==> config.mk <==
export PLATFORM = asap7
export DESIGN_NAME = rr_merge
export DESIGN_NICKNAME = d
export VERILOG_FILES = /design/src/rtl/rr_merge.sv
export SDC_FILE = /design/constraint.sdc
export NUM_CORES = 1
export LEC_CHECK = 0
export ABC_AREA = 0
export BUFFER_PORTS_ARGS = -buffer_cell BUFx2_ASAP7_75t_R
export CAP_MARGIN = 20
export CORE_UTILIZATION = 33
export CORNER = WC
export CTS_CLUSTER_SIZE = 8
export DETAILED_ROUTE_END_ITERATION = 8
export HOLD_SLACK_MARGIN = 2.0
export PLACE_DENSITY = 0.9
export RECOVER_POWER = 50
export SYNTH_ARGS = -nofsm -noshare
export SYNTH_HDL_FRONTEND = slang
export SYNTH_SLANG_ARGS = --single-unit
==> constraint.sdc <==
# times in ps, capacitances in fF
create_clock -name clk -period 605 [get_ports clk]
set_input_delay 30.25 -clock clk [delete_from_list [all_inputs] [get_ports clk]]
set_output_delay 30.25 -clock clk [all_outputs]
set_load 10 [all_outputs]
==> src/rtl/rr_merge.sv <==
// Round-robin merge of N_MASTERS request/response channels onto one shared slave port.
// One transaction in flight at a time; an IDLE cycle separates consecutive grants.
module rr_merge #(
    parameter int unsigned N_MASTERS = 2,
    parameter int unsigned ADDR_W    = 32,
    parameter int unsigned DATA_W    = 32,
    localparam int unsigned REQ_W    = 1 + ADDR_W + DATA_W + DATA_W / 8,
    localparam int unsigned RESP_W   = DATA_W + 1,
    localparam int unsigned N_W      = $clog2(N_MASTERS)
) (
    input  logic                          clk,
    input  logic                          rst,
    input  logic [N_MASTERS*REQ_W-1:0]    m_req,
    output logic [N_MASTERS*RESP_W-1:0]   m_resp,
    output logic [REQ_W-1:0]              s_req,
    input  logic [RESP_W-1:0]             s_resp,
    output logic [N_W-1:0]                grant,
    output logic                          busy
);

    typedef enum logic {StIdle, StBusy} state_e;

    state_e             state_q;
    logic [N_W-1:0]     grant_q;
    logic [N_W-1:0]     last_q;
    logic [N_W-1:0]     winner;
    logic               any_valid;
    logic [N_MASTERS-1:0] vld;
    logic [REQ_W-1:0]   sel_req;

    always_comb begin
        for (int unsigned i = 0; i < N_MASTERS; i++) begin
            vld[i] = m_req[i*REQ_W + REQ_W - 1];
        end
    end

    // Search upward from last+1, wrapping modulo N_MASTERS so unused indices never win.
    always_comb begin
        int unsigned idx;
        idx       = 0;
        winner    = '0;
        any_valid = 1'b0;
        for (int unsigned k = 1; k <= N_MASTERS; k++) begin
            idx = (32'(last_q) + k) % N_MASTERS;
            if (!any_valid && vld[N_W'(idx)]) begin
                any_valid = 1'b1;
                winner    = N_W'(idx);
            end
        end
    end

    assign sel_req = m_req[32'(grant_q)*REQ_W +: REQ_W];

    always_ff @(posedge clk or negedge rst) begin
        if (!rst) begin
            state_q <= StIdle;
            grant_q <= '0;
            last_q  <= N_W'(N_MASTERS - 1);
        end else begin
            unique case (state_q)
                StIdle: begin
                    if (any_valid) begin
                        grant_q <= winner;
                        state_q <= StBusy;
                    end
                end
                StBusy: begin
                    if (s_resp[0]) begin
                        last_q  <= grant_q;
                        state_q <= StIdle;
                    end else if (!sel_req[REQ_W-1]) begin
                        // Master withdrew before completion: abort without moving priority.
                        state_q <= StIdle;
                    end
                end
                default: state_q <= StIdle;
            endcase
        end
    end

    always_comb begin
        s_req  = '0;
        m_resp = '0;
        if (state_q == StBusy) begin
            s_req = sel_req;
            m_resp[32'(grant_q)*RESP_W +: RESP_W] = s_resp;
        end
    end

    assign grant = grant_q;
    assign busy  = (state_q == StBusy);

endmodule

==> asap7_excerpts/config.mk <==
# Some lines of asap7/config.mk
# A value set with ?= is a default, which the design's own settings replace.
export DONT_USE_CELLS          = *x1p*_ASAP7* *xp*_ASAP7*
export DONT_USE_CELLS          += SDF* ICG*
export PLACE_DENSITY ?= 0.60
export MIN_ROUTING_LAYER       ?= M2
export MIN_CLK_ROUTING_LAYER   ?= M4
export MAX_ROUTING_LAYER       ?= M7
==> asap7_excerpts/tech.lef <==
# Some lines of asap7/lef/asap7_tech_1x_201209.lef
LAYER M1
  TYPE ROUTING ;
  DIRECTION VERTICAL ;
  PITCH 0.036 ;
  WIDTH 0.018 ;
END M1
LAYER M2
  TYPE ROUTING ;
  DIRECTION HORIZONTAL ;
  WIDTH 0.018 ;
  PITCH 0.045 0.036 ;
END M2
LAYER M3
  TYPE ROUTING ;
  DIRECTION VERTICAL ;
  PITCH 0.036 ;
  WIDTH 0.018 ;
END M3
LAYER M4
  TYPE ROUTING ;
  DIRECTION HORIZONTAL ;
  PITCH 0.048 ;
  WIDTH 0.024 ;
END M4
LAYER M5
  TYPE ROUTING ;
  DIRECTION VERTICAL ;
  PITCH 0.048 ;
  WIDTH 0.024 ;
END M5
LAYER M6
  TYPE ROUTING ;
  DIRECTION HORIZONTAL ;
  PITCH 0.064 ;
  WIDTH 0.032 ;
END M6
LAYER M7
  TYPE ROUTING ;
  DIRECTION VERTICAL ;
  PITCH 0.064 ;
  WIDTH 0.032 ;
  TYPE ROUTING ;
  DIRECTION VERTICAL ;
END M7
# Some lines of asap7/lef/asap7sc7p5t_28_R_1x_220121a.lef
SITE asap7sc7p5t
  CLASS CORE ;
  SIZE 0.054 BY 0.270 ;
END asap7sc7p5t
==> asap7_excerpts/setRC.tcl <==
# Some lines of asap7/setRC.tcl
# kohm/um and fF/um, for estimates until the routed wires are extracted.
set_layer_rc -layer M2 -resistance 4.62311E-02 -capacitance 1.84542E-01
set_layer_rc -layer M3 -resistance 3.63251E-02 -capacitance 1.53955E-01
set_layer_rc -layer M4 -resistance 2.03083E-02 -capacitance 1.89434E-01
set_layer_rc -layer M5 -resistance 1.93005E-02 -capacitance 1.71593E-01
set_layer_rc -layer M6 -resistance 1.18619E-02 -capacitance 1.76146E-01
set_layer_rc -layer M7 -resistance 1.25311E-02 -capacitance 1.47030E-01
set_wire_rc -signal -resistance 3.23151E-02 -capacitance 1.73323E-01
set_wire_rc -clock -resistance 5.13971E-02 -capacitance 1.44549E-01
==> asap7_excerpts/cells.lib <==
/* Excerpt of the cell library that the flow read, with its values unchanged. It holds, for a
   selection of cell families, the type with the most instances after synthesis of run 1. It also
   covers part of the worst setup path after layout of run 1. Delay tables are given for some arcs
   of that path, cut to the rows and columns near its slews and loads. Units and nominal conditions,
   the same in each file, are given once. Other cells, attributes and tables are omitted. */
/* asap7/lib/NLDM/asap7sc7p5t_AO_RVT_SS_nldm_211120.lib.gz */
library (asap7sc7p5t_AO_RVT_SS_nldm_211120) {
  delay_model : table_lookup;
  capacitive_load_unit (1,ff);
  leakage_power_unit : "1pW";
  time_unit : "1ps";
  voltage_unit : "1V";
  input_threshold_pct_fall : 50;
  input_threshold_pct_rise : 50;
  nom_temperature : 100;
  nom_voltage : 0.63;
  output_threshold_pct_fall : 50;
  output_threshold_pct_rise : 50;
  slew_lower_threshold_pct_fall : 10;
  slew_lower_threshold_pct_rise : 10;
  slew_upper_threshold_pct_fall : 90;
  slew_upper_threshold_pct_rise : 90;
  operating_conditions (PVT_0P63V_100C) {
    process : 1;
    temperature : 100;
    voltage : 0.63;
  }
  lu_table_template (delay_template_7x7_x1) {
    variable_1 : input_net_transition;
    variable_2 : total_output_net_capacitance;
  }
  cell (AO21x1_ASAP7_75t_R) {
    area : 0.08748;
    leakage_power () {
      value : 1595.57;
    }
    pin (Y) {
      direction : output;
      function : "(A1 * A2) + (B)";
      timing () {
        related_pin : "A1";
        timing_sense : positive_unate;
        timing_type : combinational;
        cell_rise (delay_template_7x7_x1) {
          index_1 ("160, 320");
          index_2 ("0.72, 1.44");
          values ( \
            "48.1095, 53.6806", \
            "60.5537, 66.573" \
          );
        }
      }
    }
    pin (A1) {
      direction : input;
      capacitance : 0.514506;
    }
    pin (A2) {
      direction : input;
      capacitance : 0.528252;
    }
    pin (B) {
      direction : input;
      capacitance : 0.529141;
    }
  }
}
/* asap7/lib/NLDM/asap7sc7p5t_INVBUF_RVT_SS_nldm_220122.lib.gz */
library (asap7sc7p5t_INVBUF_RVT_SS_nldm_211120) {
  lu_table_template (delay_template_7x7_x1) {
    variable_1 : input_net_transition;
    variable_2 : total_output_net_capacitance;
  }
  cell (BUFx2_ASAP7_75t_R) {
    area : 0.0729;
    leakage_power () {
      value : 1885.9;
    }
    pin (Y) {
      direction : output;
      function : "A";
      timing () {
        related_pin : "A";
        timing_sense : positive_unate;
        timing_type : combinational;
        cell_rise (delay_template_7x7_x1) {
          index_1 ("5, 10, 20");
          index_2 ("5.76, 11.52, 23.04");
          values ( \
            "39.3654, 58.0474, 95.0163", \
            "41.1868, 59.9505, 96.839", \
            "44.8399, 63.53, 100.531" \
          );
        }
      }
    }
    pin (A) {
      direction : input;
      capacitance : 0.5065;
    }
  }
  cell (INVx2_ASAP7_75t_R) {
    area : 0.05832;
    pin (Y) {
      direction : output;
      function : "!A";
      timing () {
        related_pin : "A";
        timing_sense : negative_unate;
        timing_type : combinational;
        cell_rise (delay_template_7x7_x1) {
          index_1 ("40, 80");
          index_2 ("11.52, 23.04, 46.08");
          values ( \
            "54.5015, 91.3986, 164.954", \
            "69.9361, 106.631, 179.957" \
          );
        }
      }
    }
    pin (A) {
      direction : input;
      capacitance : 1.10936;
    }
  }
}
/* asap7/lib/NLDM/asap7sc7p5t_SEQ_RVT_SS_nldm_220123.lib */
library (asap7sc7p5t_SEQ_RVT_SS_nldm_220123) {
  lu_table_template (delay_template_7x7) {
    variable_1 : input_net_transition;
    variable_2 : total_output_net_capacitance;
  }
  cell (DFFASRHQNx1_ASAP7_75t_R) {
    area : 0.37908;
    leakage_power () {
      value : 4004.39;
    }
    pin (QN) {
      direction : output;
      function : "IQN";
      timing () {
        related_pin : "CLK";
        timing_sense : non_unate;
        timing_type : rising_edge;
        cell_fall (delay_template_7x7) {
          index_1 ("10, 20");
          index_2 ("1.44, 2.88");
          values ( \
            "91.5516, 105.75", \
            "95.2297, 109.433" \
          );
        }
      }
    }
    pin (CLK) {
      direction : input;
      capacitance : 0.433982;
    }
    pin (D) {
      direction : input;
      capacitance : 0.527811;
    }
    pin (RESETN) {
      direction : input;
      capacitance : 0.704025;
    }
    pin (SETN) {
      direction : input;
      capacitance : 1.02641;
    }
    ff (IQN,IQNN) {
      clear : "!SETN";
      clocked_on : "CLK";
      next_state : "!D";
      preset : "!RESETN";
    }
  }
}
/* asap7/lib/NLDM/asap7sc7p5t_SIMPLE_RVT_SS_nldm_211120.lib.gz */
library (asap7sc7p5t_SIMPLE_RVT_SS_nldm_211120) {
  lu_table_template (delay_template_7x7_x1) {
    variable_1 : input_net_transition;
    variable_2 : total_output_net_capacitance;
  }
  cell (AND2x2_ASAP7_75t_R) {
    area : 0.08748;
    leakage_power () {
      value : 2258.46;
    }
    pin (Y) {
      direction : output;
      function : "(A * B)";
      timing () {
        related_pin : "B";
        timing_sense : positive_unate;
        timing_type : combinational;
        cell_rise (delay_template_7x7_x1) {
          index_1 ("20, 40");
          index_2 ("1.44, 2.88");
          values ( \
            "32.8624, 38.5289", \
            "39.1545, 44.7979" \
          );
        }
      }
    }
    pin (A) {
      direction : input;
      capacitance : 0.447496;
    }
    pin (B) {
      direction : input;
      capacitance : 0.490388;
    }
  }
}
Yosys cells after proc, flatten, opt, wreduce, memory -nomap -nowiden. Index checks and enable logic that the tools add are counted.

Input bits: 173. Register bits: 3. Output and inout bits: 137.

Multiply operators: 2. Shift operators: 3. Reductions and logical operators: 4. Bitwise gates (word level): 2. Multiplexer cells: 14. Magnitude comparators: 2. Add/sub/neg operators: 3.

Operator list (number): 138-bit by 9-bit indexed part select with 69-bit output (1); 69-bit 2-to-1 mux (1); 66-bit bitwise AND (1); 66-bit 2-to-1 mux (1); 33-bit by 34-bit variable shift with 66-bit output, first input constant (1); 33-bit by 34-bit indexed part select with 66-bit output (1); 7-bit negation with 34-bit output (1); 1-bit 2-to-1 mux (11); 1-bit by 7-bit multiplier with 8-bit output, second input constant (1); 1-bit by 6-bit multiplier with 7-bit output, second input constant (1); 1-bit by 2-bit less-than comparator with 1-bit output, second input constant (2); 2-bit AND reduction (2); 1-bit adder, second input constant (2); 1-bit one-hot mux with 2 select lines (1); 1-bit logical AND (1); 1-bit zero test (1); 1-bit inverter (1).

Depth between registers and ports, before layout. Gate-level depths: netlist of run 1.

Depth after elaboration: 9. Depth in mapped cells: 5. Mapped depth without buffers: 3.

Worst setup path after synthesis of run 1. No wires, ideal clock.

Path kind: reg2out. From: register grant_q (netlist: grant). To: output s_req[67]. Arrival time: 348.7 ps. Path buffers: 1. Setup slack: 226.1 ps. Stages on the path, launching flop included: 5. Cells stage by stage: DFFASRHQNx1 > INVx3 > BUFx2 > AO21x1 > AND2x2.

Longest elaborated chain between the ends: 3.

RTL lines: from (decl) (line 24) `logic [N_W-1:0] grant_q;`; from (signal assigned) (line 63) `grant_q <= winner;`; 1-bit by 7-bit multiplier with 8-bit output (line 52) `assign sel_req = m_req[32'(grant_q)*REQ_W +: REQ_W];`; 138-bit by 9-bit indexed part select with 69-bit output (line 52); 69-bit 2-to-1 mux (line 84) `if (state_q == StBusy) begin`; to (decl) (line 15) `output logic [REQ_W-1:0] s_req,`.

No other way between the ends.

Worst setup path after layout of run 1.
From: register grant_q (netlist: grant). To: output s_req[16].

Same word-level chain as after synthesis.

The excerpt's cells in the synthesized netlist of run 1.
Cells by type: AND2x2 (number 169, area of all instances 14.784 sq um); AO21x1 (number 69, area of all instances 6.036 sq um); BUFx2 (number 24, area of all instances 1.750 sq um); DFFASRHQNx1 (number 3, area of all instances 1.137 sq um); INVx2 (number 1, area of all instances 0.058 sq um); types not in the excerpt (14) (number 57, area of all instances 5.759 sq um); total (number 323, area of all instances 29.524 sq um).

Slew, load and delay along the final worst setup path of run 1. Extracted parasitics: loads include the wires, and delays are computed at the effective capacitance, not at the whole load.

Path kind: reg2out. Launch clock arrival: 50.3 ps.

Arcs: DFFASRHQNx1 (pins CLK -> QN, edge in and out rise -> fall, wire delay to the input 0.0 ps, input transition 14.2 ps, fanout 3, load capacitance 2.27 fF, arc delay 101.2 ps); INVx2 (pins A -> Y, edge in and out fall -> rise, wire delay to the input 0.1 ps, input transition 54.3 ps, fanout 71, load capacitance 45.73 fF, arc delay 156.8 ps); AO21x1 (pins A1 -> Y, edge in and out rise -> rise, wire delay to the input 29.1 ps, input transition 366.0 ps, fanout 1, load capacitance 0.81 fF, arc delay 64.9 ps); AND2x2 (pins B -> Y, edge in and out rise -> rise, wire delay to the input 0.1 ps, input transition 26.3 ps, fanout 1, load capacitance 0.54 fF, arc delay 31.3 ps); BUFx2 (pins A -> Y, edge in and out rise -> rise, wire delay to the input 0.0 ps, input transition 14.6 ps, fanout 1, load capacitance 10.41 fF, arc delay 57.2 ps).

Arrival time: 492.4 ps. Data required time: 574.8 ps. Setup slack: 82.4 ps.

==> results.yml, run 1 <==
run_status:
  outcome: "finished, violations left"
  violations: "slew limit"
finish:
  antenna_cells: 0
  syn_to_final_growth_pct: 75.51
  nFillCells: 481
  drive_gt1_share_pct: 81.34
  nNetsFinal: 785
  postLayoutCellArea_um2: 51.82
worst_setup_path:
  crit_path_end_kind: "primary output"
  crit_fanout: 71
  crit_required_ps: 575
  critPathArrivalTime_ps: 492
  critical_path_class: "register to primary output"
  critPathLaunchType: "register"
  startpoint: "grant"
  reg2reg_from: "grant"
clocking:
  cts_inserted_buffers: 3
  cts_tree: "done"
  clk_path_buf_depth: 2
  cts_htree_levels: 1
  cts_resized: 0
  cts_root_buf: "BUFx2"
  path_clk_slew_ps: 14
  clock-sinks: 3
  clk_latency_ps: 50
sta:
  worstMarginPinSlew_ps: 366.2
  hold_ws_ps: 11.84
  fin_crit_sh_pct: 86.38
  relSlewSlack_pct: -14.44
  fin_skew_ps: 1.856
  fin_setup_tns_ps: 0
  finalSetupViolCount: 0
  fin_crit_ps: 522.6
  rsz0062_at_grt: "no"
  fmax_mhz: 1913
  slew_violations: 72
  final_hold_viol_count: 0
die:
  chipHeight_um: 11.46
  rows: 34
  coreArea_um2: 86.26
  ios: 310
  start_util_pct: 34.23
  die_area_um2: 131.3
  die_w_um: 11.46
detailed_routing:
  wl_um: 1249
  dr.pass1.iters: 2
  route.m3.wl_um: 483
  first_iter_violations: 69
  drc: 0
  routed_via_density: 5.865
  wl_m2_um: 383
  wire_per_inst_um: 1.839
  route.m4.wl_um: 214
  postRouteAntennaNets: 0
  via_count: 3982
yosys:
  ys_top_cells_by_area: "AND2x2, AO21x1, AND3x1"
  synth_ff_type: "DFFASRHQNx1"
  yosys.area.top_type: "AND2x2"
  netlist_area_um2: 29.52
  synth_commonest_cells: "AND2x2, AO21x1, AND3x1"
  avgSynthCellArea_um2: 0.09141
  ys_warn_count: 1
  synth_async_sr_flop_share_pct: 100.0
  ys_seq_elements: 3
  synth.distinct_cells: 19
  synth_top_area_share_pct: 50.07
  yosysMostFrequentCell: "AND2x2"
  synth_seq_area_share_pct: 3.852
  synth_cells: 323
pwr:
  total_power_mw: 0.4632
  leakagePower_nw: 770.3
  ir_worst_vdd_uv: 3277
  powerDensity_mw_per_mm2: 8938
grt:
  grt_start_max_net_pins: 72
  grt_use_m4_pct: 7.424
  globalRoutem2Util_pct: 19.96
  grt_pass1_wl_um: 1896
  grt-ovfl-total: 0
  use_m3_pct: 18.47
  top_usage_layer: "M2"
  grt_use_total_pct: 10.82
  grt_pass1_vias: 4018
placed_design:
  globalplace.congestion: 0.6292
  port_buffers: 309
  dp_hpwl_um: 1070
  dpl_cell_area_um2: 51.39
run:
  maxCapViolations: 0
hold_path:
  min-delay-path-class: "input pin to asynchronous set/reset pin"
## worst max-delay path, cell delays in order, from the launching register on
cell and delay [ps]:
DFFASRHQNx1 101, INVx2 157, AO21x1 65, AND2x2 31
BUFx2 57
## report_power, final
part	total, mW	leakage (nW)	internal, mW	switching [mW]
sequential	0.00966	7.64	0.00730	0.00235
combinational	0.446	759	0.152	0.294
clock	0.00747	3.77	0.00512	0.00235
total	0.463	770	0.164	0.298
## final timing paths
check | end | slack [ps] | cells after the start
max | s_req[16] | 82 | 4
min | last_q | 12 | 3
max reg2reg | busy | 192 | 3
min reg2reg | last_q | 110 | 2
max in group asynchronous | last_q | 557 | 3
min in group clk | busy | 24 | 2
## cell families after synthesis
kind of cell | after synthesis | synth area share [%]
and+or+nand+nor | 208 | 62.22
other | 1 | 0.1481
AOI/OAI and AO/OA | 74 | 22.37
buffers and inverters | 37 | 11.41
DFF | 3 | 3.852
## timing repair
| action | CTS | global route |
|---|---|---|
| endpoints found under the hold margin | 3 | 0 |
| setup buffers | 0 | 0 |
| hold buffers | 2 | 0 |
## stage by stage
stage               setup slack, ps  utilization, %  cells
floorplan                     226.1               -    325
global route                  69.51           60.07    679
CTS                           105.1           60.09    679
finish                        82.39           60.07    679
detailed placement            162.4           59.58    673
global placement              171.1           59.58    673
## layout make-up
cell class | count | area [um2] | area share, %
inverters | 4 | 0.2187 | 0.4221
well taps | 68 | 1.983 | 3.827
multi-input cells | 282 | 24.98 | 48.20
repair buffers | 315 | 23.08 | 44.54
clock buffers | 4 | 0.2916 | 0.5627
tie cells | 3 | 0.1312 | 0.2532
flip-flops and latches | 3 | 1.137 | 2.195
## routing by layer
metal  vias to the layer above  share of wire (%)
M2                        1790                 31
M5                           0                 13
M3                         414                 39
M4                         165                 17
M1                        1613                  -
M6                           0                  0
M7                           -                  0
## layout by cell type, fill, tap and decap left out
master / count
AND2x2: 169
INVx2: 1
AND3x1: 33
OA22x2: 1
NOR2x2: 1
AO32x1: 1
DFFASRHQNx1: 3
NAND2x1: 2
OA21x2: 3
TIEHIx1: 3
AO21x1: 69
BUFx5: 1
BUFx6f: 1
INVx3: 1
BUFx2: 317
INVx1: 2
NOR2x1: 1
AND2x4: 2
## flip-flops by register name, summed over array words and instances (netlist names)
signal  cells
grant       1
last_q      1
busy        1
Power figures use the tool's default switching activity.
==> run 2: changes to the inputs <==
--- a/config.mk
+++ b/config.mk
@@ -8,12 +8,12 @@
 export ABC_AREA = 0
 export BUFFER_PORTS_ARGS = -buffer_cell BUFx2_ASAP7_75t_R
 export CAP_MARGIN = 20
-export CORE_UTILIZATION = 33
+export CORE_UTILIZATION = 37
 export CORNER = WC
 export CTS_CLUSTER_SIZE = 8
 export DETAILED_ROUTE_END_ITERATION = 8
 export HOLD_SLACK_MARGIN = 2.0
-export PLACE_DENSITY = 0.9
+export PLACE_DENSITY = 0.95
 export RECOVER_POWER = 50
 export SYNTH_ARGS = -nofsm -noshare
 export SYNTH_HDL_FRONTEND = slang
==> results.yml, run 2 (same netlist as run 1, synthesis figures left out) <==
run_status:
  outcome: "finished, violations left"
  violations: "slew limit"
clocking:
  cts_setup_buffers: 0
  cts_root_buf: "BUFx2"
  clk_path_buf_depth: 2
  cts_inserted_buffers: 3
  clock-sinks: 3
  postCtsHoldBufs: 2
  cts_htree_levels: 1
  path_clk_slew_ps: 15
  clk_latency_ps: 50
  cts_resized: 0
  cts_tree: "done"
finish:
  syn_to_final_growth_pct: 74.97
  drive_gt1_share_pct: 81.34
  post-route-util_pct: 67.51
  antenna_cells: 0
  multi_input_area_um2: 24.98
  final_cell_mix: "BUFx2, AND2x2, AO21x1, AND3x1"
  layout_commonest_cell: "BUFx2"
  regArea_um2: 1.137
  nNetsFinal: 785
  nFillCells: 418
sta:
  worstMarginPinSlew_ps: 369.7
  rsz0062_at_grt: "no"
  fmax_mhz: 1819
  relSlewSlack_pct: -15.52
  final_hold_viol_count: 0
  fin_skew_ps: 2.006
  slew_violations: 72
  fin_crit_sh_pct: 90.86
  finalSetupViolCount: 0
  fin_crit_ps: 549.7
  fin_setup_tns_ps: 0
grt:
  grt_use_m4_pct: 7.511
  grt_use_total_pct: 12.45
  grt_pass1_vias: 4104
  grt_start_max_net_pins: 72
  grt_pass1_wl_um: 1963
  grt-ovfl-total: 0
  top_usage_layer: "M3"
  use_m3_pct: 23.80
  globalRoutem2Util_pct: 22.32
worst_setup_path:
  cp_cell_sequence: "INVx3, BUFx2, AND3x1, BUFx2"
  crit_fanout: 35
  crit_path_end_kind: "primary output"
  critPathLaunchType: "register"
  critical_path_class: "register to primary output"
  crit_path_max_incr_delay_ps: 135
  rr_worst_depth: 3
  critPathArrivalTime_ps: 519
  critPathSlowestCell: "DFFASRHQNx1"
  path_common_cell: "BUFx2"
  crit_required_ps: 575
detailed_routing:
  routed_via_density: 6.034
  first_iter_violations: 62
  wl_m2_um: 372
  route.m4.wl_um: 206
  drc: 0
  route.m3.wl_um: 547
  postRouteAntennaNets: 0
  via_count: 4073
  dr.pass1.iters: 4
  wl_um: 1273
  wire_per_inst_um: 1.886
pwr:
  combPwrFrac_pct: 96.3
  leakagePower_nw: 769.4
  switchingPower_mw: 0.2982
  swShare_pct: 64.39
  powerDensity_mw_per_mm2: 8964
  p_clk_share_pct: 1.6
  ir_worst_vdd_uv: 2737
  seq_power_share_pct: 2.1
  internal_power_mw: 0.1641
die:
  coreArea_um2: 76.52
  chipHeight_um: 10.93
  die_w_um: 10.93
  ios: 310
  start_util_pct: 38.59
  rows: 32
  die_area_um2: 119.5
hold_path:
  min-delay-path-class: "input pin to asynchronous set/reset pin"
placed_design:
  port_buffers: 309
  globalplace.congestion: 0.6294
  dp_hpwl_um: 1101
run:
  maxCapViolations: 0
## run 2: layer usage
| metal | part of all wire (%) | up-vias |
|---|---|---|
| M1 | - | 1613 |
| M6 | 0 | 0 |
| M2 | 29 | 1856 |
| M7 | 0 | - |
| M4 | 16 | 170 |
| M3 | 43 | 434 |
| M5 | 12 | 0 |
## run 2: worst max-delay path: cells and delay by family, from the launching register on
kind / cells / cell delay, ps
simple gates: 1 / 58
flops: 1 / 135
buf+inv: 3 / 265
## run 2: worst paths after layout
check	from	endpoint	slack [ps]
setup reg to reg	grant	busy	199
setup / recovery	busy	m_resp[26]	55
min in group clk	m_req[68]	busy	24
hold reg to reg	last_q	last_q	110
hold / removal	rst	last_q	15
max in group asynchronous	rst	last_q	554
## run 2: metrics by stage
stage | cells | hold WS (ps) | setup slack (ps) | total power, mW | instance area (um2)
2_1_floorplan | 325 | -12.59 | 226.1 | 0.3902 | 29.61
3_3_place_gp | 669 | 19.65 | 163.8 | 0.4511 | 51.28
3_5_place_dp | 669 | 20.85 | 150.4 | 0.4555 | 51.28
4_1_cts | 675 | 15.92 | 93.84 | 0.4637 | 51.72
5_1_grt | 675 | 19.16 | 37.23 | 0.4753 | 51.66
6_report | 675 | 15.41 | 55.31 | 0.4631 | 51.66
## run 2: cell type report
cell class,count,share of cell area [%]
inverter,4,0.4234
sequential,3,2.202
clock buffer,4,0.5645
tap,64,3.613
tie,3,0.2540
timing repair buffer,315,44.60
multi-input combinational,282,48.35
## run 2: power groups by stage
| stage | sequential (mW) | clock [mW] | combinational [mW] |
|---|---|---|---|
| 2_1_floorplan | 0.0106 | 0 | 0.380 |
| 3_3_place_gp | 0.00983 | 0 | 0.441 |
| 3_5_place_dp | 0.00992 | 0 | 0.446 |
| 4_1_cts | 0.00985 | 0.00749 | 0.446 |
| 5_1_grt | 0.00988 | 0.00771 | 0.458 |
| 6_report | 0.00967 | 0.00745 | 0.446 |
==> run 3: changes to the inputs <==
--- a/config.mk
+++ b/config.mk
@@ -13,6 +13,7 @@
 export CTS_CLUSTER_SIZE = 8
 export DETAILED_ROUTE_END_ITERATION = 8
 export HOLD_SLACK_MARGIN = 2.0
+export MAX_ROUTING_LAYER = M5
 export PLACE_DENSITY = 0.95
 export RECOVER_POWER = 50
 export SYNTH_ARGS = -nofsm -noshare
==> results.yml, run 3 (same netlist as run 1, synthesis figures left out) <==
run_status:
  outcome: "finished, violations left"
  violations: "slew limit"
clocking:
  cts_htree_levels: 1
  cts_setup_buffers: 0
  clk_path_buf_depth: 2
  cts_tree: "done"
  cts_resized: 0
  cts_root_buf: "BUFx2"
  clk_latency_ps: 50
  cts_inserted_buffers: 3
  path_clk_slew_ps: 15
  clock-sinks: 3
sta:
  fin_crit_ps: 540.0
  fin_crit_sh_pct: 89.25
  hold_ws_ps: 16.21
  finalSetupViolCount: 0
  final_hold_viol_count: 0
  slew_violations: 72
  relSlewSlack_pct: -10.78
  worstMarginPinSlew_ps: 354.5
  rsz0062_at_grt: "no"
  layout_setup_ws_ps: 65.01
  fin_skew_ps: 2.373
  fmax_mhz: 1852
  fin_setup_tns_ps: 0
die:
  die_area_um2: 119.5
  rows: 32
  chipHeight_um: 10.93
  ios: 310
  die_w_um: 10.93
  start_util_pct: 38.59
  coreArea_um2: 76.52
finish:
  final_cell_mix: "BUFx2, AND2x2, AO21x1, AND3x1"
  layout_commonest_cell: "BUFx2"
  drive_gt1_share_pct: 81.34
  syn_to_final_growth_pct: 74.97
  nNetsFinal: 785
  postLayoutCellArea_um2: 51.66
  post-route-util_pct: 67.51
  antenna_cells: 0
  finalNonFillerCells: 675
  nFillCells: 398
detailed_routing:
  drc: 0
  wl_um: 1246
  via_count: 4022
  first_iter_violations: 98
  wire_per_inst_um: 1.846
  dr.pass1.iters: 3
  postRouteAntennaNets: 0
  routed_via_density: 5.959
worst_setup_path:
  crit_required_ps: 575
  critical_path_class: "register to primary output"
  crit_fanout: 35
  critPathLaunchType: "register"
  crit_path_end_kind: "primary output"
  critPathArrivalTime_ps: 510
grt:
  grt_start_max_net_pins: 72
  grt_pass1_wl_um: 1891
  grt_pass1_vias: 3927
  grt_use_total_pct: 15.69
  top_usage_layer: "M2"
  grt-ovfl-total: 0
  globalRoutem2Util_pct: 23.31
  grt_use_m4_pct: 6.181
  use_m3_pct: 22.07
placed_design:
  dp_cells: 669
  globalplace.congestion: 0.7147
  dpl_worst_slack_ps: 154.3
  dp_hpwl_um: 1086
  dpl_cell_area_um2: 51.28
  port_buffers: 309
run:
  maxCapViolations: 0
pwr:
  powerDensity_mw_per_mm2: 8937
  leakagePower_nw: 769.4
  total_power_mw: 0.4617
  ir_worst_vdd_uv: 2760
hold_path:
  min-delay-path-class: "input pin to asynchronous set/reset pin"
-- run 3: cell type report --
cell class | instances | area (um2) | area share, %
inverters | 4 | 0.2187 | 0.4234
tie cells | 3 | 0.1312 | 0.2540
flip-flops and latches | 3 | 1.137 | 2.202
repair buffers | 315 | 23.04 | 44.60
clock buffers | 4 | 0.2916 | 0.5645
well taps | 64 | 1.866 | 3.613
multi-input cells | 282 | 24.98 | 48.35
-- run 3: final timing paths --
kind                           start        end  slack (ps)  depth (start not counted)
hold reg to reg               last_q     last_q         110                          2
min in group clk           m_req[68]       busy          25                          2
setup reg to reg               grant       busy         191                          3
setup / recovery                busy  s_req[51]          65                          4
max in group asynchronous        rst     last_q         553                          3
hold / removal                   rst     last_q          16                          3
-- run 3: critical path, cell delays in order, from the launching register on --
cell and delay [ps]:
DFFASRHQNx1 135, INVx3 84, BUFx2 116, AND2x2 53, BUFx2 59
-- run 3: power breakdown --
part / internal, mW / total, mW / switching (mW) / leakage, nW
Combinational: 0.151 / 0.445 / 0.292 / 758
Clock: 0.00512 / 0.00741 / 0.00228 / 3.77
Sequential: 0.00730 / 0.00969 / 0.00238 / 7.64
Total: 0.164 / 0.462 / 0.297 / 769
-- run 3: per-layer routing --
metal / wire [um] / up-vias / part of all wire (%)
M1: - / 1613 / -
M2: 396 / 1831 / 32
M3: 511 / 416 / 41
M4: 187 / 162 / 15
M5: 150 / 0 / 12
M6: 0 / 0 / 0
M7: 0 / - / 0
-- run 3: what timing repair did --
action / 4_1_cts / 5_1_grt
hold buffers: 2 / 0
hold endpoints to repair: 3 / 0
setup endpoints to repair: 0 / 0
